Note: the PDK is modified. The flow below ran on IHP SG13G2 with a modified .lib file, in which the cells' delays, pin capacitances and power were randomly rescaled. The results are therefore not those of the original IHP SG13G2. The other PDK files (.lef, .gds, wire RC) are unchanged.

### src/rtl/alu_divider_if.sv
// Handshake and operand/result bundle between the ALU controller and the divider.
interface alu_divider_if #(
    parameter int unsigned WIDTH = 4
);
    logic                 START;
    logic [WIDTH-1:0]     A;
    logic [WIDTH-1:0]     B;
    logic                 BUSY;
    logic                 DONE;
    logic [2*WIDTH-1:0]   RESULT;
    logic                 DIV0;

    // Controller side: launches operations and waits for completion.
    modport master (
        output START, A, B,
        input  BUSY, DONE, RESULT, DIV0
    );

    // Divider side.
    modport slave (
        input  START, A, B,
        output BUSY, DONE, RESULT, DIV0
    );
endinterface

### src/rtl/alu_divider.sv
// Multi-cycle unsigned restoring divider. RESULT = {remainder, quotient}.
// One quotient bit per clock; divide-by-zero completes in the accepting cycle.
module alu_divider #(
    parameter int unsigned WIDTH = 4
) (
    input  logic          CLK,
    input  logic          RST_N,
    alu_divider_if.slave  bus
);
    localparam int unsigned CW = $clog2(WIDTH + 1);

    typedef enum logic {
        IDLE = 1'b0,
        RUN  = 1'b1
    } state_t;

    state_t               state, state_d;
    // Dividend shifts out of the top while quotient bits shift into the bottom.
    logic [WIDTH-1:0]     dq, dq_d;
    logic [WIDTH-1:0]     divisor, divisor_d;
    // Partial remainder; after each restore it is below the divisor, so W bits suffice.
    logic [WIDTH-1:0]     prem, prem_d;
    logic [CW-1:0]        cnt, cnt_d;
    logic                 busy, busy_d;
    logic                 done, done_d;
    logic                 div0, div0_d;
    logic [2*WIDTH-1:0]   result, result_d;

    logic [WIDTH:0]       p_shift;
    logic [WIDTH:0]       trial;
    logic [WIDTH-1:0]     p_next;
    logic [WIDTH-1:0]     dq_next;

    // State and datapath registers.
    always_ff @(posedge CLK) begin
        if (!RST_N) begin
            state   <= IDLE;
            dq      <= '0;
            divisor <= '0;
            prem    <= '0;
            cnt     <= '0;
            busy    <= 1'b0;
            done    <= 1'b0;
            div0    <= 1'b0;
            result  <= '0;
        end else begin
            state   <= state_d;
            dq      <= dq_d;
            divisor <= divisor_d;
            prem    <= prem_d;
            cnt     <= cnt_d;
            busy    <= busy_d;
            done    <= done_d;
            div0    <= div0_d;
            result  <= result_d;
        end
    end

    // Next-state, one restoring iteration, and completion outputs.
    always_comb begin
        state_d   = state;
        dq_d      = dq;
        divisor_d = divisor;
        prem_d    = prem;
        cnt_d     = cnt;
        busy_d    = busy;
        done_d    = 1'b0;
        div0_d    = div0;
        result_d  = result;

        p_shift = {prem, dq[WIDTH-1]};
        trial   = p_shift - {1'b0, divisor};
        p_next  = trial[WIDTH] ? p_shift[WIDTH-1:0] : trial[WIDTH-1:0];
        dq_next = {dq[WIDTH-2:0], ~trial[WIDTH]};

        unique case (state)
            IDLE: begin
                if (bus.START) begin
                    if (bus.B == '0) begin
                        result_d = {bus.A, {WIDTH{1'b1}}};
                        div0_d   = 1'b1;
                        done_d   = 1'b1;
                    end else begin
                        dq_d      = bus.A;
                        divisor_d = bus.B;
                        prem_d    = '0;
                        cnt_d     = '0;
                        div0_d    = 1'b0;
                        busy_d    = 1'b1;
                        state_d   = RUN;
                    end
                end
            end
            RUN: begin
                prem_d = p_next;
                dq_d   = dq_next;
                cnt_d  = cnt + CW'(1);
                if (cnt == CW'(WIDTH - 1)) begin
                    result_d = {p_next, dq_next};
                    done_d   = 1'b1;
                    busy_d   = 1'b0;
                    state_d  = IDLE;
                end
            end
            default: state_d = IDLE;
        endcase
    end

    assign bus.BUSY   = busy;
    assign bus.DONE   = done;
    assign bus.DIV0   = div0;
    assign bus.RESULT = result;
endmodule

### src/flat_wrapper.sv
// flat-port wrapper written by rule: the top's interface ports become plain ports
module alu_divider_flat 
#(
    parameter int unsigned WIDTH = 4
)
  (CLK, RST_N, bus_START, bus_A, bus_B, bus_BUSY, bus_DONE, bus_RESULT, bus_DIV0);
  alu_divider_if #(.WIDTH(WIDTH)) bus_i ();
  input  logic CLK;
  input  logic RST_N;
  input wire logic [$bits(bus_i.START)-1:0] bus_START;
  input wire logic [$bits(bus_i.A)-1:0] bus_A;
  input wire logic [$bits(bus_i.B)-1:0] bus_B;
  output wire logic [$bits(bus_i.BUSY)-1:0] bus_BUSY;
  output wire logic [$bits(bus_i.DONE)-1:0] bus_DONE;
  output wire logic [$bits(bus_i.RESULT)-1:0] bus_RESULT;
  output wire logic [$bits(bus_i.DIV0)-1:0] bus_DIV0;
  assign bus_i.START = bus_START;
  assign bus_i.A = bus_A;
  assign bus_i.B = bus_B;
  assign bus_BUSY = bus_i.BUSY;
  assign bus_DONE = bus_i.DONE;
  assign bus_RESULT = bus_i.RESULT;
  assign bus_DIV0 = bus_i.DIV0;
  alu_divider #(.WIDTH(WIDTH)) u_core (.CLK(CLK), .RST_N(RST_N), .bus(bus_i));
endmodule
### config.mk
export PLATFORM = ihp-sg13g2
export DESIGN_NAME = alu_divider_flat
export DESIGN_NICKNAME = d
export VERILOG_FILES = /design/src/rtl/alu_divider_if.sv /design/src/rtl/alu_divider.sv /design/src/flat_wrapper.sv
export SDC_FILE = /design/constraint.sdc
export NUM_CORES = 1
export LEC_CHECK = 0
export BUFFER_PORTS_ARGS = -buffer_cell sg13g2_buf_2
export CORE_MARGIN = 20
export CORE_UTILIZATION = 55
export CTS_BUF_LIST = sg13g2_buf_4 sg13g2_buf_8 sg13g2_buf_16
export CTS_CLUSTER_SIZE = 7
export DETAILED_ROUTE_END_ITERATION = 8
export LIB_FILES = /design/modified/sg13g2_stdcell_typ_1p20V_25C.lib
export PLACE_DENSITY = 0.85
export RECOVER_POWER = 25
export SLEW_MARGIN = 5
export SYNTH_ARGS = -nofsm -noshare
export SYNTH_HDL_FRONTEND = slang
export SYNTH_SLANG_ARGS = --single-unit
### constraint.sdc
create_clock -name CLK -period 2.1 [get_ports CLK]
set_input_delay 0.21 -clock CLK [delete_from_list [all_inputs] [get_ports CLK]]
set_output_delay 0.21 -clock CLK [all_outputs]
set_load 0.02 [all_outputs]
### ihp-sg13g2_excerpts/config.mk
# Excerpt of ihp-sg13g2/config.mk
# The design's config.mk overrides what is set with ?=.
export DONT_USE_CELLS += \
sg13g2_lgcp_1 \
sg13g2_sighold \
sg13g2_slgcp_1 \
sg13g2_dfrbp_2
export CORE_MARGIN ?= 17.5
export PLACE_DENSITY ?= 0.65
export MIN_ROUTING_LAYER    ?= Metal2
export MAX_ROUTING_LAYER    ?= Metal5
### ihp-sg13g2_excerpts/tech.lef
# Excerpt of ihp-sg13g2/lef/sg13g2_tech.lef
LAYER Metal2
  TYPE ROUTING ;
  DIRECTION VERTICAL ;
  PITCH 0.48 ;
  WIDTH 0.20 ;
END Metal2
LAYER Metal3
  TYPE ROUTING ;
  DIRECTION HORIZONTAL ;
  PITCH 0.42 ;
  WIDTH 0.20 ;
END Metal3
LAYER Metal4
  TYPE ROUTING ;
  DIRECTION VERTICAL ;
  PITCH 0.48 ;
  WIDTH 0.20 ;
END Metal4
LAYER Metal5
  TYPE ROUTING ;
  DIRECTION HORIZONTAL ;
  PITCH 0.42 ;
  WIDTH 0.20 ;
END Metal5
# Excerpt of ihp-sg13g2/lef/sg13g2_stdcell.lef
SITE CoreSite
  CLASS CORE ;
  SIZE 0.48 BY 3.78 ;
END CoreSite
### ihp-sg13g2_excerpts/setRC.tcl
# Excerpt of ihp-sg13g2/setRC.tcl
# Resistance in kohm and capacitance in pF, per um of wire. Final timing uses extracted values instead.
set_layer_rc -layer Metal2 -resistance 2.53519E-03 -capacitance 1.69121E-04
set_layer_rc -layer Metal3 -resistance 1.54329E-03 -capacitance 1.82832E-04
set_layer_rc -layer Metal4 -resistance 6.31424E-04 -capacitance 1.66454E-04
set_layer_rc -layer Metal5 -resistance 6.84051E-04 -capacitance 8.57431E-05
set_wire_rc -signal -resistance 2.07259E-03 -capacitance 1.73072E-04
set_wire_rc -clock -resistance 2.48603E-03 -capacitance 1.44812E-04
### ihp-sg13g2_excerpts/modified/cells.lib
/* modified .lib (not the original values) */
/* An excerpt, not the whole library; the values are the modified ones that the flow read. It holds,
   for a selection of cell families, the type with the most instances after synthesis (run 1). Some
   cells of the worst setup path after synthesis (run 1) are included. Delay tables are given for
   some arcs of that path, cut to the rows and columns near its slews and loads. Where several
   tables fit an arc's edges, the slowest sets its delay; tables that set no delay on this path are
   left out. Further tables are examples, with their first few index points only. Other cells,
   attributes and tables are omitted. */
/* /design/modified/sg13g2_stdcell_typ_1p20V_25C.lib (modified) */
library (sg13g2_stdcell_typ_1p20V_25C) {
  delay_model : table_lookup;
  capacitive_load_unit (1,pf);
  leakage_power_unit : "1pW";
  time_unit : "1ns";
  voltage_unit : "1V";
  input_threshold_pct_fall : 50;
  input_threshold_pct_rise : 50;
  nom_voltage : 1.2;
  output_threshold_pct_fall : 50;
  output_threshold_pct_rise : 50;
  slew_lower_threshold_pct_fall : 20;
  slew_lower_threshold_pct_rise : 20;
  slew_upper_threshold_pct_fall : 80;
  slew_upper_threshold_pct_rise : 80;
  power_lut_template (POWER_7x7ds1) {
    variable_1 : input_transition_time;
    variable_2 : total_output_net_capacitance;
  }
  lu_table_template (TIMING_DELAY_7x7ds1) {
    variable_1 : input_net_transition;
    variable_2 : total_output_net_capacitance;
  }
  power_lut_template (passive_POWER_7x1ds1) {
    variable_1 : input_transition_time;
  }
  cell (sg13g2_a21oi_1) {
    area : 9.072;
    cell_leakage_power : 242.691;
    pin (Y) {
      direction : "output";
      function : "!((A1*A2)+B1)";
      max_capacitance : 0.3;
      internal_power () {
        related_pin : "B1";
        rise_power (POWER_7x7ds1) {
          index_1 ("0.0186, 0.0966");
          index_2 ("0.001, 0.0234");
          values ( \
            "0.0025355, 0.00304138", \
            "0.00246829, 0.00276001" \
          );
        }
      }
    }
    pin (A1) {
      direction : "input";
      capacitance : 0.00204947;
    }
    pin (A2) {
      direction : "input";
      capacitance : 0.00207365;
    }
    pin (B1) {
      direction : "input";
      capacitance : 0.00195724;
    }
  }
  cell (sg13g2_a221oi_1) {
    area : 14.5152;
    pin (Y) {
      direction : "output";
      function : "!((A1*A2)+(B1*B2)+C1)";
      max_capacitance : 0.3;
      timing () {
        related_pin : "B2";
        timing_sense : negative_unate;
        timing_type : combinational;
        when : "(A1 * !A2 * B1 * !C1)";
        cell_fall (TIMING_DELAY_7x7ds1) {
          index_1 ("0.0966, 0.174");
          index_2 ("0.001, 0.0234");
          values ( \
            "0.0600051, 0.13659", \
            "0.0753188, 0.161045" \
          );
        }
      }
    }
    pin (A1) {
      direction : "input";
      capacitance : 0.00201725;
    }
    pin (A2) {
      direction : "input";
      capacitance : 0.00204168;
    }
    pin (B1) {
      direction : "input";
      capacitance : 0.00198868;
    }
    pin (B2) {
      direction : "input";
      capacitance : 0.002054;
    }
    pin (C1) {
      direction : "input";
      capacitance : 0.00194201;
    }
  }
  cell (sg13g2_and3_1) {
    area : 12.7008;
    pin (X) {
      direction : "output";
      function : "(A*B*C)";
      max_capacitance : 0.3;
      timing () {
        related_pin : "C";
        timing_sense : positive_unate;
        timing_type : combinational;
        cell_rise (TIMING_DELAY_7x7ds1) {
          index_1 ("0.0186, 0.0966");
          index_2 ("0.001, 0.0234");
          values ( \
            "0.128708, 0.222905", \
            "0.165, 0.260014" \
          );
        }
      }
    }
    pin (A) {
      direction : "input";
      capacitance : 0.00169893;
    }
    pin (B) {
      direction : "input";
      capacitance : 0.00168465;
    }
    pin (C) {
      direction : "input";
      capacitance : 0.00169006;
    }
  }
  cell (sg13g2_and4_1) {
    area : 14.5152;
    cell_leakage_power : 157.985;
    pin (X) {
      direction : "output";
      function : "(A*B*C*D)";
      max_capacitance : 0.3;
    }
    pin (A) {
      direction : "input";
      capacitance : 0.00158775;
    }
    pin (B) {
      direction : "input";
      capacitance : 0.00167218;
    }
    pin (C) {
      direction : "input";
      capacitance : 0.0016691;
    }
    pin (D) {
      direction : "input";
      capacitance : 0.00167443;
    }
  }
  cell (sg13g2_buf_1) {
    area : 7.2576;
    cell_leakage_power : 176.507;
    pin (X) {
      direction : "output";
      function : "A";
      max_capacitance : 0.3;
    }
    pin (A) {
      direction : "input";
      capacitance : 0.00221812;
    }
  }
  cell (sg13g2_buf_4) {
    area : 14.5152;
    pin (X) {
      direction : "output";
      function : "A";
      max_capacitance : 1.2;
      timing () {
        related_pin : "A";
        timing_sense : positive_unate;
        timing_type : combinational;
        cell_fall (TIMING_DELAY_7x7ds1) {
          index_1 ("0.0186, 0.0966, 0.174");
          index_2 ("0.001, 0.0936");
          values ( \
            "0.0443357, 0.0899187", \
            "0.07089, 0.117189", \
            "0.0884127, 0.136193" \
          );
        }
      }
    }
    pin (A) {
      direction : "input";
      capacitance : 0.00362811;
    }
  }
  cell (sg13g2_dfrbpq_1) {
    area : 48.9888;
    cell_leakage_power : 581.988;
    pin (Q) {
      direction : "output";
      function : "IQ";
      max_capacitance : 0.3;
      timing () {
        related_pin : "CLK";
        timing_sense : non_unate;
        timing_type : rising_edge;
        cell_rise (TIMING_DELAY_7x7ds1) {
          index_1 ("0.0186, 0.0966");
          index_2 ("0.001, 0.0234");
          values ( \
            "0.181322, 0.257005", \
            "0.224904, 0.301254" \
          );
        }
      }
    }
    pin (CLK) {
      direction : "input";
      capacitance : 0.00232653;
      internal_power () {
        rise_power (passive_POWER_7x1ds1) {
          index_1 ("0.0186, 0.0966, 0.174");
          values ( \
            "0.0117096, 0.0113001, 0.0113281" \
          );
        }
      }
    }
    pin (D) {
      direction : "input";
      capacitance : 0.00119248;
    }
    pin (RESET_B) {
      direction : "input";
      capacitance : 0.00427279;
    }
    ff (IQ,IQN) {
      clear : "RESET_B'";
      clocked_on : "CLK";
      next_state : "D";
    }
  }
  cell (sg13g2_inv_1) {
    area : 5.4432;
    cell_leakage_power : 90.7246;
    pin (Y) {
      direction : "output";
      function : "!(A)";
      max_capacitance : 0.3;
      timing () {
        related_pin : "A";
        timing_sense : negative_unate;
        timing_type : combinational;
        cell_rise (TIMING_DELAY_7x7ds1) {
          index_1 ("0.0186, 0.0966, 0.174");
          index_2 ("0.001, 0.0234, 0.039");
          values ( \
            "0.0158348, 0.0653706, 0.0986655", \
            "0.0306717, 0.0980818, 0.132703", \
            "0.0380837, 0.123993, 0.162652" \
          );
        }
      }
    }
    pin (A) {
      direction : "input";
      capacitance : 0.00232263;
    }
  }
  cell (sg13g2_nand2_1) {
    area : 7.2576;
    cell_leakage_power : 120.243;
    pin (Y) {
      direction : "output";
      function : "!(A*B)";
      max_capacitance : 0.3;
      timing () {
        related_pin : "A";
        timing_sense : negative_unate;
        timing_type : combinational;
        cell_rise (TIMING_DELAY_7x7ds1) {
          index_1 ("0.0186, 0.0966");
          index_2 ("0.001, 0.0234");
          values ( \
            "0.0222636, 0.0851231", \
            "0.0428315, 0.126923" \
          );
        }
      }
    }
    pin (A) {
      direction : "input";
      capacitance : 0.00271277;
    }
    pin (B) {
      direction : "input";
      capacitance : 0.00279943;
    }
  }
  cell (sg13g2_nor2_1) {
    area : 7.2576;
    cell_leakage_power : 118.581;
    pin (Y) {
      direction : "output";
      function : "!(A+B)";
      max_capacitance : 0.3;
    }
    pin (A) {
      direction : "input";
      capacitance : 0.00240214;
    }
    pin (B) {
      direction : "input";
      capacitance : 0.00230606;
    }
  }
  cell (sg13g2_nor2b_2) {
    area : 12.7008;
    pin (Y) {
      direction : "output";
      function : "!(A+!B_N)";
      max_capacitance : 0.6;
      timing () {
        related_pin : "B_N";
        timing_sense : positive_unate;
        timing_type : combinational;
        cell_rise (TIMING_DELAY_7x7ds1) {
          index_1 ("0.0186, 0.0966");
          index_2 ("0.001, 0.0468");
          values ( \
            "0.0887697, 0.2418", \
            "0.13174, 0.284904" \
          );
        }
      }
    }
    pin (A) {
      direction : "input";
      capacitance : 0.0044806;
    }
    pin (B_N) {
      direction : "input";
      capacitance : 0.00211757;
    }
  }
  cell (sg13g2_o21ai_1) {
    area : 9.072;
    cell_leakage_power : 172.23;
    pin (Y) {
      direction : "output";
      function : "!((A1+A2)*B1)";
      max_capacitance : 0.3;
      timing () {
        related_pin : "A2";
        timing_sense : negative_unate;
        timing_type : combinational;
        cell_rise (TIMING_DELAY_7x7ds1) {
          index_1 ("0.0186, 0.0966, 0.174");
          index_2 ("0.001, 0.0234, 0.039");
          values ( \
            "0.0736896, 0.272619, 0.407907", \
            "0.110751, 0.31751, 0.453242", \
            "0.136763, 0.361362, 0.497646" \
          );
        }
      }
      internal_power () {
        related_pin : "B1";
        rise_power (POWER_7x7ds1) {
          index_1 ("0.0186, 0.0966");
          index_2 ("0.001, 0.0234");
          values ( \
            "0.00177792, 0.00231708", \
            "0.00161691, 0.00206929" \
          );
        }
      }
    }
    pin (A1) {
      direction : "input";
      capacitance : 0.0032704;
    }
    pin (A2) {
      direction : "input";
      capacitance : 0.00324038;
    }
    pin (B1) {
      direction : "input";
      capacitance : 0.00311334;
    }
  }
  cell (sg13g2_or4_1) {
    area : 14.5152;
    cell_leakage_power : 141.484;
    pin (X) {
      direction : "output";
      function : "(A+B+C+D)";
      max_capacitance : 0.3;
      timing () {
        related_pin : "A";
        timing_sense : positive_unate;
        timing_type : combinational;
        cell_rise (TIMING_DELAY_7x7ds1) {
          index_1 ("0.0186, 0.0966");
          index_2 ("0.001, 0.0234");
          values ( \
            "0.0533645, 0.108381", \
            "0.0873977, 0.142293" \
          );
        }
      }
    }
    pin (A) {
      direction : "input";
      capacitance : 0.00238082;
    }
    pin (B) {
      direction : "input";
      capacitance : 0.00229738;
    }
    pin (C) {
      direction : "input";
      capacitance : 0.00226724;
    }
    pin (D) {
      direction : "input";
      capacitance : 0.00219171;
    }
  }
  cell (sg13g2_tiehi) {
    area : 7.2576;
    cell_leakage_power : 113.229;
    pin (L_HI) {
      direction : "output";
      function : "1";
    }
  }
  cell (sg13g2_xnor2_1) {
    area : 14.5152;
    cell_leakage_power : 204.505;
    pin (Y) {
      direction : "output";
      function : "!(A^B)";
      max_capacitance : 0.3;
      timing () {
        related_pin : "A";
        timing_sense : non_unate;
        timing_type : combinational;
        cell_rise (TIMING_DELAY_7x7ds1) {
          index_1 ("0.0186, 0.0966, 0.174");
          index_2 ("0.001, 0.0234, 0.039");
          values ( \
            "0.041885, 0.14354, 0.212787", \
            "0.0630921, 0.168309, 0.237837", \
            "0.0762663, 0.189703, 0.259831" \
          );
        }
      }
    }
    pin (A) {
      direction : "input";
      capacitance : 0.00483474;
    }
    pin (B) {
      direction : "input";
      capacitance : 0.00437595;
    }
  }
}
(results with the modified .lib)
The excerpt's cells in the synthesized netlist (run 1)
- cells by type (cell type ; number ; area of all instances (µm²)):
    a21oi_1 ; 28 ; 254.0
    dfrbpq_1 ; 27 ; 1322.7
    o21ai_1 ; 19 ; 172.4
    nand2_1 ; 17 ; 123.4
    nor2_1 ; 17 ; 123.4
    inv_1 ; 9 ; 49.0
    buf_1 ; 5 ; 36.3
    and4_1 ; 4 ; 58.1
    a221oi_1 ; 3 ; 43.5
    buf_4 ; 3 ; 43.5
    xnor2_1 ; 3 ; 43.5
    and3_1 ; 2 ; 25.4
    or4_1 ; 1 ; 14.5
    nor2b_2 ; 1 ; 12.7
    tiehi ; 1 ; 7.3
    other types (18) ; 51 ; 537.0
    total ; 191 ; 2866.7

Cell delays on the worst setup path before layout (run 1)
OpenSTA, ideal clock, no wires.
- path kind: register -> register
- clock arrival at the launching flip-flop: 0.0000 ns
- arcs (cell type ; timing arc ; transitions ; slew at the input (ns) ; fanout ; load (pF) ; arc delay (ns) ; arrival at the output (ns)):
    dfrbpq_1 ; CLK to Q ; rise to rise ; 0.0000 ; 3 ; 0.0075 ; 0.1928 ; 0.1928
    nor2b_2 ; B_N to Y ; rise to rise ; 0.0488 ; 6 ; 0.0189 ; 0.1651 ; 0.3579
    a221oi_1 ; B2 to Y ; rise to fall ; 0.1120 ; 1 ; 0.0035 ; 0.0717 ; 0.4296
    buf_4 ; A to X ; fall to fall ; 0.0577 ; 8 ; 0.0222 ; 0.0682 ; 0.4978
    o21ai_1 ; A2 to Y ; fall to rise ; 0.0234 ; 2 ; 0.0038 ; 0.1012 ; 0.5990
    and3_1 ; C to X ; rise to rise ; 0.0965 ; 2 ; 0.0057 ; 0.1850 ; 0.7840
    nor3_1 ; B to Y ; rise to fall ; 0.0538 ; 1 ; 0.0032 ; 0.0517 ; 0.8357
    o21ai_1 ; A1 to Y ; fall to rise ; 0.0332 ; 1 ; 0.0012 ; 0.0926 ; 0.9283
- arrival: 0.9283 ns
- required time: 1.9485 ns
- setup slack: 1.0202 ns

(results with the modified .lib)
==> run summary, run 1 <==
CTS tree: done
Reg clk slew, reported paths: 30 ps
Fin util: 66.6%
Final hold violations: 0
Slew HR: 86.8%
Layout Area Growth over Synthesis: 13.7%
Mapped Area: 0.00287 sq mm
Pwr dens: 339 mW/mm^2
Cts bufs inserted: 5
Worst skew pair latency: 130 ps
DR WL Metal4: 294 microns
Fin nets: 255
Tmin final: 1420 ps
GRT overflow: 0
Largest net degree at the start of global routing: 9
Final setup TNS: 0 ps
Vias per cell: 6.04
Clock Tree Root: buf_4
Port Buffers: 21
Max-fanout violation count: 0
Clock buffer depth: 2
Maxcap violations: 0
DRC viols: 0
Synth Register Bits: 27
Final WS setup: 677 ps
Crit Path Class: reg -> reg
Status: complete, no violations
CTS H-tree depth: 2
Multi-input logic area: 0.00137 sq mm
Post-synthesis sequential area ratio: 46.1%
Global-route wire length before repair: 8.64 mm
Die width: 112 microns
Hold Path Class: in -> reg
Worst setup EP type: flop
Tot GR Track Use: 6.23%
CP Data Arrival Time: 1400 ps
Clk_skew: 5.45 ps
Placer congestion estimate: 0.486
RR Startpoint: u_core.prem[0]$_SDFFE_PN0P_
Gate Count Post-Synth: 191
Distinct cells, synth: 33
Cts repair resizes: 0
Drt pass-1 iters: 4
Register area: 0.00132 sq mm
CTS Sinks: 27
Worst Tran Pin Value: 331 ps
CTS Hold Bufs: 0
Final WL: 5.30 mm
Share of layout cells above drive strength 1: 9.88%
CP max FO: 8
Initial antenna violation count: 0
VDD IR max: 6.09 mV
Initial Util: 58.5%
Period utilization: 67.8%
Die Ht: 112 microns
RSZ-0062 raised after global routing: false
Full die area: 0.0126 sq mm
LEAKAGE: 203 nW
DR WL Metal3: 2.17 mm
Tap Cells: 0
Site row count: 18
DRT antenna net count: 0
Post-CTS Setup Bufs: 0
Hold Crit Start: bus_B[2]
Iter 0 DRT Violations: 117
Worst setup path start: u_core.prem[0]$_SDFFE_PN0P_
Dpl ws: 732 ps
Pwr Total: 1.11 mW
Synth warnings: 1
Filler cells: 261
Crit start category: flop
Vias in the first global route: 1,460
DP HPWL: 4.20 mm
Io pins: 22
Avg Inst Size Synth: 15.0 sq um
Final Setup Violations: 0
Max-slew violations: 0
Placeable Area: 0.00490 sq mm
DR WL/cell: 21.8 microns
Via Count: 1,467
Fmax: 703 MHz
Req. time, crit path: 2080 ps
Metal2 WL: 2.83 mm
Ant diodes: 0
==> flip-flops by register name, summed over array words and instances (netlist names) <==
| register | cells |
|---|---|
| u_core.bus.BUSY | 1 |
| u_core.cnt | 3 |
| u_core.bus.RESULT | 8 |
| u_core.dq | 4 |
| u_core.state | 1 |
| u_core.prem | 4 |
| u_core.bus.DONE | 1 |
| u_core.divisor | 4 |
| u_core.bus.DIV0 | 1 |
==> cell usage in the layout (no fill, tap or decap), types with 4 or more instances in the layout <==
cell      netlist  routed
buf_4           3       5
nand2b_1       11      11
buf_2           1      12
tiehi           1      27
buf_1           5      18
nand2_1        17      17
nor3_1          6       6
inv_1           9      10
nor2_1         17      17
nand3_1        11      11
o21ai_1        19      19
a21oi_1        28      28
dfrbpq_1       27      27
and4_1          4       4
==> report_power, final <==
part | total (mW) | switching [mW] | internal (mW)
Sequential | 0.782 | 0.0131 | 0.769
Combinational | 0.118 | 0.0674 | 0.0508
Clock | 0.206 | 0.0997 | 0.106
==> metal layers <==
layer	vias up	share of wire (%)	GRT usage, %
Metal1	764	-	-
Metal2	645	53	16.8
Metal3	58	41	9.15
Metal4	0	5.5	0
Metal5	-	0	0
==> cells by family after synthesis <==
| kind of cell | synth area share (%) |
|---|---|
| flip-flops | 46.1 |
| other | 0.253 |
| buffers and inverters | 5.89 |
| AO/OA/AOI/OAI | 18.1 |
| XOR/XNOR | 2.03 |
| AND/OR/NAND/NOR | 27.6 |
==> synth_stat cells (all sizes together) <==
cell | n | area (sq um)
nand4 | 3 | 32.7
and3 | 2 | 25.4
or4 | 1 | 14.5
nor4 | 2 | 43.5
nand2b | 11 | 99.8
nand3b | 2 | 25.4
or2 | 2 | 20.0
nand2 | 18 | 134
nor2 | 18 | 134
nor3 | 6 | 54.4
and4 | 4 | 58.1
xnor2 | 3 | 43.5
and2 | 1 | 9.07
tiehi | 1 | 7.26
a21oi | 28 | 254
a221oi | 3 | 43.5
xor2 | 1 | 14.5
inv | 10 | 56.2
buf | 10 | 112
a22oi | 1 | 10.8
nor2b | 4 | 39.9
o21ai | 19 | 172
dfrbpq | 27 | 1320
nand3 | 11 | 99.8
a21o | 3 | 38.1
==> worst paths after layout <==
check | endpoint | slack [ps] | cells past startpoint
worst min register to register | u_core.dq[2]$_SDFFE_PN0P_ | 300 | 2
worst max-delay path | u_core.bus.RESULT[7]$_SDFFE_PN0P_ | 680 | 6
worst min-delay path | u_core.divisor[2]$_SDFFE_PN0P_ | 220 | 3
worst max register to register | u_core.bus.RESULT[7]$_SDFFE_PN0P_ | 680 | 6
==> metrics by stage <==
| stage | cell area [sq um] | std cells | hold slack (ps) |
|---|---|---|---|
| 6_report | 3260 | 243 | 216 |
| 5_1_grt | 3260 | 243 | 216 |
| 4_1_cts | 3280 | 243 | 212 |
| 3_5_place_dp | 3200 | 237 | 283 |
| 3_3_place_gp | 3200 | 237 | 282 |
| 2_1_floorplan | 3060 | 217 | 269 |
==> worst max-delay path, cell delays in order (launching register included) <==
cell      delay [ps]
dfrbpq_1         280
nand2b_1         100
a221oi_1         290
o21ai_1          180
and3_1           170
nor3_1           140
o21ai_1          120
==> layout make-up <==
type                       count  share of cell area (%)
clock buffer                   5                    2.23
clock inverter                 1                   0.167
inverter                      10                    1.73
multi-input combinational    143                    42.0
sequential                    27                    40.6
tie                           27                    6.01
timing repair buffer          30                    7.35
No activity file was read; power rests on OpenSTA's default activity.
==> run 2: changes to the inputs <==
--- a/config.mk
+++ b/config.mk
@@ -5,14 +5,15 @@
 export SDC_FILE = /design/constraint.sdc
 export NUM_CORES = 1
 export LEC_CHECK = 0
+export ABC_AREA = 1
 export BUFFER_PORTS_ARGS = -buffer_cell sg13g2_buf_2
 export CORE_MARGIN = 20
-export CORE_UTILIZATION = 55
+export CORE_UTILIZATION = 51
 export CTS_BUF_LIST = sg13g2_buf_4 sg13g2_buf_8 sg13g2_buf_16
 export CTS_CLUSTER_SIZE = 7
 export DETAILED_ROUTE_END_ITERATION = 8
 export LIB_FILES = /design/modified/sg13g2_stdcell_typ_1p20V_25C.lib
-export PLACE_DENSITY = 0.85
+export PLACE_DENSITY = 0.84
 export RECOVER_POWER = 25
 export SLEW_MARGIN = 5
 export SYNTH_ARGS = -nofsm -noshare
==> constraint.sdc (replaced) <==
create_clock -name CLK -period 1.3 [get_ports CLK]
set_input_delay 0.13 -clock CLK [delete_from_list [all_inputs] [get_ports CLK]]
set_output_delay 0.13 -clock CLK [all_outputs]
set_load 0.02 [all_outputs]
(results with the modified .lib)
==> run 2 against run 1 <==
Synthesized area shrank 12%. Register-to-register slack lost 470 ps. Critical endpoint is now u_core.bus.RESULT[4]$_SDFFE_PN0P_. Worst hold slack got worse by 72 ps. Utilization fell by 0.76 points.
==> run summary, run 2 <==
Status: complete, no violations
VDD IR max: 4.14 mV
LEAKAGE: 189 nW
Fmax: 913 MHz
Top cells by count, synth: 36 x a21oi_1, 27 x dfrbpq_1, 19 x inv_1
Tot GR Track Use: 5.14%
Via Count: 1,176
Fin nets: 228
Switching Share: 15.2%
CP max FO: 4
Part of the power in registers: 71.6%
Filler cells: 253
Share of layout cells above drive strength 1: 18.1%
Synth Flop Type: dfrbpq_1
Tmin final: 1100 ps
Reg clk slew, reported paths: 30 ps
DRC viols: 0
Crit Path Class: reg -> reg
CTS Hold Bufs: 0
Hold Path Class: in -> reg
Req. time, crit path: 1290 ps
Final WL: 4.38 mm
Crit start category: flop
Max-fanout violation count: 0
Maxcap violations: 0
GRT overflow: 0
Drt pass-1 iters: 4
Setup crit end: u_core.bus.RESULT[4]$_SDFFE_PN0P_
Distinct cells, synth: 25
R2r worst-path depth: 11
DR WL/cell: 20.3 microns
Ant diodes: 0
Tap Cells: 0
P_int: 1.49 mW
Global-route wire length before repair: 6.99 mm
Slowest stage delay, CP: 260 ps
Post-synthesis sequential area ratio: 52.4%
DP HPWL: 3.59 mm
Layout Area Growth over Synthesis: 17.5%
Die Ht: 110 microns
Top-count cell post-synth: a21oi_1
Worst R2R Setup Slack: 200 ps
Clock buffer depth: 2
CTS Sinks: 27
CP most frequent cell: a21oi_2
Worst setup EP type: flop
Avg Inst Size Synth: 15.7 sq um
Cell taking the most area after synthesis: dfrbpq_1
Largest net degree at the start of global routing: 9
Cts repair resizes: 0
Clk network pwr share: 18.5%
Io pins: 22
Period utilization: 84.3%
Fin util: 65.8%
DRT antenna net count: 0
Site row count: 17
Post-CTS Setup Bufs: 0
Cts bufs inserted: 5
Full die area: 0.0122 sq mm
Slowest cell on the critical path: dfrbpq_1
Worst setup path start: u_core.divisor[0]$_SDFFE_PN0P_
Final Setup Violations: 0
Clock Tree Root: buf_4
Port Buffers: 21
Initial Util: 56.0%
Clk_skew: 3.41 ps
Placeable Area: 0.00450 sq mm
Crit-path leading delay family: compound AO/OA/AOI/OAI gates
Pwr dens: 594 mW/mm^2
Synth Register Bits: 27
Gate Count Post-Synth: 161
Slew HR: 93.4%
Vias in the first global route: 1,152
Final hold violations: 0
Leading cell types in the layout, fill and taps excluded: 36 x a21oi_1, 27 x dfrbpq_1, 27 x tiehi
Iter 0 DRT Violations: 85
Mapped Area: 0.00252 sq mm
CTS H-tree depth: 2
Crit path buf inv count: 2
RSZ-0062 raised after global routing: false
Max-slew violations: 0
Top cell type's share of synthesized area: 52.4%
Initial antenna violation count: 0
Worst Tran Pin Value: 166 ps
Cell Chain, Critical Path: nand2_2 > a21oi_2 > inv_2 > a21oi_2 > inv_2 > a21oi_2 > xnor2_1 > nand2_1 > a21oi_1 > nand2_1 > a21oi_1
Combinational share of power: 9.9%
Dominant cells by area after synthesis: dfrbpq_1 52%, a21oi_1 13%, nand2_1 4.6%, inv_1 4.1%, nor2_1 3.7%
R2r endpoint: u_core.bus.RESULT[4]$_SDFFE_PN0P_
Synth warnings: 1
CTS tree: done
Max reg flops: 8
CP Data Arrival Time: 1090 ps
Die width: 110 microns
Worst skew pair latency: 130 ps
Pwr Total: 1.76 mW
Critical path depth: 11
NetSw: 0.267 mW
Vias per cell: 5.44
Placer congestion estimate: 0.527
Most common cell after layout, fill and taps aside: a21oi_1
Final setup TNS: 0 ps
RR Startpoint: u_core.divisor[0]$_SDFFE_PN0P_
run 2: routing by layer:
| layer | routed length, microns | GRT usage, % |
|---|---|---|
| Metal2 | 2320 | 13.7 |
| Metal3 | 1870 | 7.68 |
| Metal5 | 0 | 0 |
| Metal4 | 196 | 0 |
run 2: per-stage QoR:
step                instance area [sq um]  hold WS (ps)  std cells  setup WS [ps]
global route                         2960           143        216            109
detailed placement                   2900           280        210            223
CTS                                  2980           139        216            189
finish                               2960           144        216            205
global placement                     2900           280        210            278
floorplan                            2710           221        187            371
run 2: cell families after synthesis:
family	share of synthesized area, %
AOI/OAI and AO/OA	17.7
DFF	52.4
and+or+nand+nor	18.2
xor gates and xnor gates	2.88
other	0.288
buffers and inverters	8.49
run 2: final cells by class:
cell class                 count  area (sq um)  area share, %
clock buffer                   5          72.6           2.45
clock inverter                 1          5.44          0.184
inverter                      25           154           5.21
multi-input combinational    102           978           33.0
sequential                    27          1320           44.6
tie                           27           196           6.61
timing repair buffer          29           234           7.90
run 2: tightest hold or removal path: cells and delay by family:
family	cells	cell delay, ps
buffers and inverters	2	70
AO/OA/AOI/OAI	1	40
run 2: power by group through the flow:
stage               Sequential, mW  Combinational (mW)  Clock, mW
floorplan                     1.27               0.124          0
detailed placement            1.27               0.173          0
finish                        1.26               0.174      0.326
CTS                           1.26               0.174      0.337
global placement              1.27               0.166          0
global route                  1.26               0.194      0.364
run 2: worst min-delay path by stage:
stage / to / cells past startpoint / startpoint
after floorplan: u_core.dq[2]$_SDFFE_PN0P_ / 2 / bus_A[2]
after global placement: u_core.dq[2]$_SDFFE_PN0P_ / 3 / bus_A[2]
after detailed placement: u_core.dq[3]$_SDFFE_PN0P_ / 3 / bus_A[3]
after CTS: u_core.dq[3]$_SDFFE_PN0P_ / 3 / bus_A[3]
after global routing: u_core.dq[2]$_SDFFE_PN0P_ / 3 / bus_A[2]
final: u_core.dq[3]$_SDFFE_PN0P_ / 3 / bus_A[3]
==> run 3: changes to the inputs <==
==> constraint.sdc (replaced) <==
create_clock -name CLK -period 0.9 [get_ports CLK]
set_input_delay 0.09 -clock CLK [delete_from_list [all_inputs] [get_ports CLK]]
set_output_delay 0.09 -clock CLK [all_outputs]
set_load 0.02 [all_outputs]
(results with the modified .lib)
==> run 3 against run 2 <==
Maximum frequency increased by 7.2%. Design area rose by 10%. The flow now finishes with violations (setup timing). First-iteration DRC count grew 27%. Sequential share of layout area down 3.8 points.
==> run summary, run 3 (same netlist as run 2, synthesis figures left out) <==
Max-slew violations: 0
Ant diodes: 0
GRT overflow: 0
Final Setup Violations: 10
CTS H-tree depth: 2
CTS tree: done
Slowest cell on the critical path: dfrbpq_1
Vias per cell: 5.31
Failing checks: setup timing
Clock Tree Root: buf_4
Req. time, crit path: 890 ps
Die width: 110 microns
Worst Tran Pin Value: 164 ps
Cts bufs inserted: 5
RSZ-0062 raised after global routing: true
Share of layout cells above drive strength 1: 22.3%
Layout Area Growth over Synthesis: 29.4%
CTS Hold Bufs: 0
Crit path buf inv count: 4
Io pins: 22
Fmax: 979 MHz
Filler cells: 225
CP most frequent cell: a21oi_2
Iter 0 DRT Violations: 108
Tot GR Track Use: 5.66%
Slowest stage delay, CP: 220 ps
Hold Path Class: in -> reg
Register area: 0.00133 sq mm
Final hold violations: 0
Period utilization: 113%
Most common cell after layout, fill and taps aside: buf_1
LEAKAGE: 162 nW
Pwr dens: 815 mW/mm^2
Fin nets: 261
Clk_skew: 3.75 ps
Hold Crit Start: bus_A[1]
Dpl ws: -105 ps
Pwr Total: 2.66 mW
CTS Sinks: 27
DRT antenna net count: 0
Largest net degree at the start of global routing: 9
Tap Cells: 0
Final WS setup: -121 ps
Multi-input logic area: 0.00101 sq mm
RR Startpoint: u_core.dq[3]$_SDFFE_PN0P_
Maxcap violations: 0
Placer congestion estimate: 0.533
VDD IR max: 9.61 mV
Slew HR: 93.5%
DRC viols: 0
Cell Chain, Critical Path: inv_4 > nand2_2 > a21oi_2 > inv_2 > a21oi_2 > inv_2 > a21oi_2 > xnor2_1 > buf_2 > nor2_2 > a22oi_1 > a21oi_2
Via Count: 1,333
Crit Path Class: reg -> reg
Max-fanout violation count: 0
Port Buffers: 21
Worst setup EP type: flop
Initial Util: 56.0%
Site row count: 17
Clock buffer depth: 2
CP max FO: 4
Tmin final: 1020 ps
DP HPWL: 3.74 mm
Worst skew pair latency: 130 ps
Vias in the first global route: 1,316
Die Ht: 110 microns
Initial antenna violation count: 0
Final WL: 4.80 mm
Crit start category: flop
Drt pass-1 iters: 4
Max reg flops: 8
CP Data Arrival Time: 1020 ps
Crit-path leading delay family: compound AO/OA/AOI/OAI gates
Global-route wire length before repair: 7.72 mm
Placeable Area: 0.00450 sq mm
Reg clk slew, reported paths: 40 ps
Leading cell types in the layout, fill and taps excluded: 43 x buf_1, 33 x a21oi_1, 27 x tiehi
Status: finished, violations left
Full die area: 0.0122 sq mm
DR WL/cell: 19.1 microns
Worst setup path start: u_core.dq[3]$_SDFFE_PN0P_
-- run 3: repair_timing --
item,4_1_cts,5_1_grt
setup buffers,6,1
gates resized for setup,1,8
pin swaps,4,8
cloned,0,0
endpoints found under the setup margin,10,17
-- run 3: final timing paths --
path,cells past startpoint,slack (ps),to
worst min-delay path,3,100,u_core.dq[1]$_SDFFE_PN0P_
worst min register to register,2,310,u_core.bus.RESULT[5]$_SDFFE_PN0P_
worst max-delay path,12,-120,u_core.prem[2]$_SDFFE_PN0P_
worst max register to register,12,-120,u_core.prem[2]$_SDFFE_PN0P_
-- run 3: where the power goes --
group	switching (mW)	internal (mW)
clock	0.253	0.260
sequential	0.0214	1.80
combinational	0.165	0.159
total	0.439	2.22
-- run 3: cell type report --
class                      count  area share (%)
inverter                      25            4.78
multi-input combinational    102            30.8
timing repair buffer          62            14.8
clock buffer                   5            2.22
sequential                    27            40.8
tie                           27            6.01
clock inverter                 3           0.501
-- run 3: tightest hold or removal path, delay by kind of cell --
family,cells,cell delay [ps]
buf+inv,2,60
compound gates,1,40
-- run 3: through the flow --
step                      TNS, ps  std cells  hold slack, ps  util (%)  area, sq um
after floorplan              -102        187             181         -         2720
after global placement       -439        236             235      68.8         3100
after detailed placement     -896        236             237      68.8         3100
after CTS                    -763        250            91.0      71.9         3240
after global routing        -1660        251            91.9      72.4         3260
final                       -1020        251            95.2      72.4         3260
-- run 3: metal layers --
layer	share of wire [%]	routed length [microns]	global-route usage, %	vias to the layer above
Metal2	54	2610	15.1	609
Metal4	3.1	150	0.157	0
Metal5	0	0	0	-
Metal3	42	2040	8.27	27
Metal1	-	-	-	697
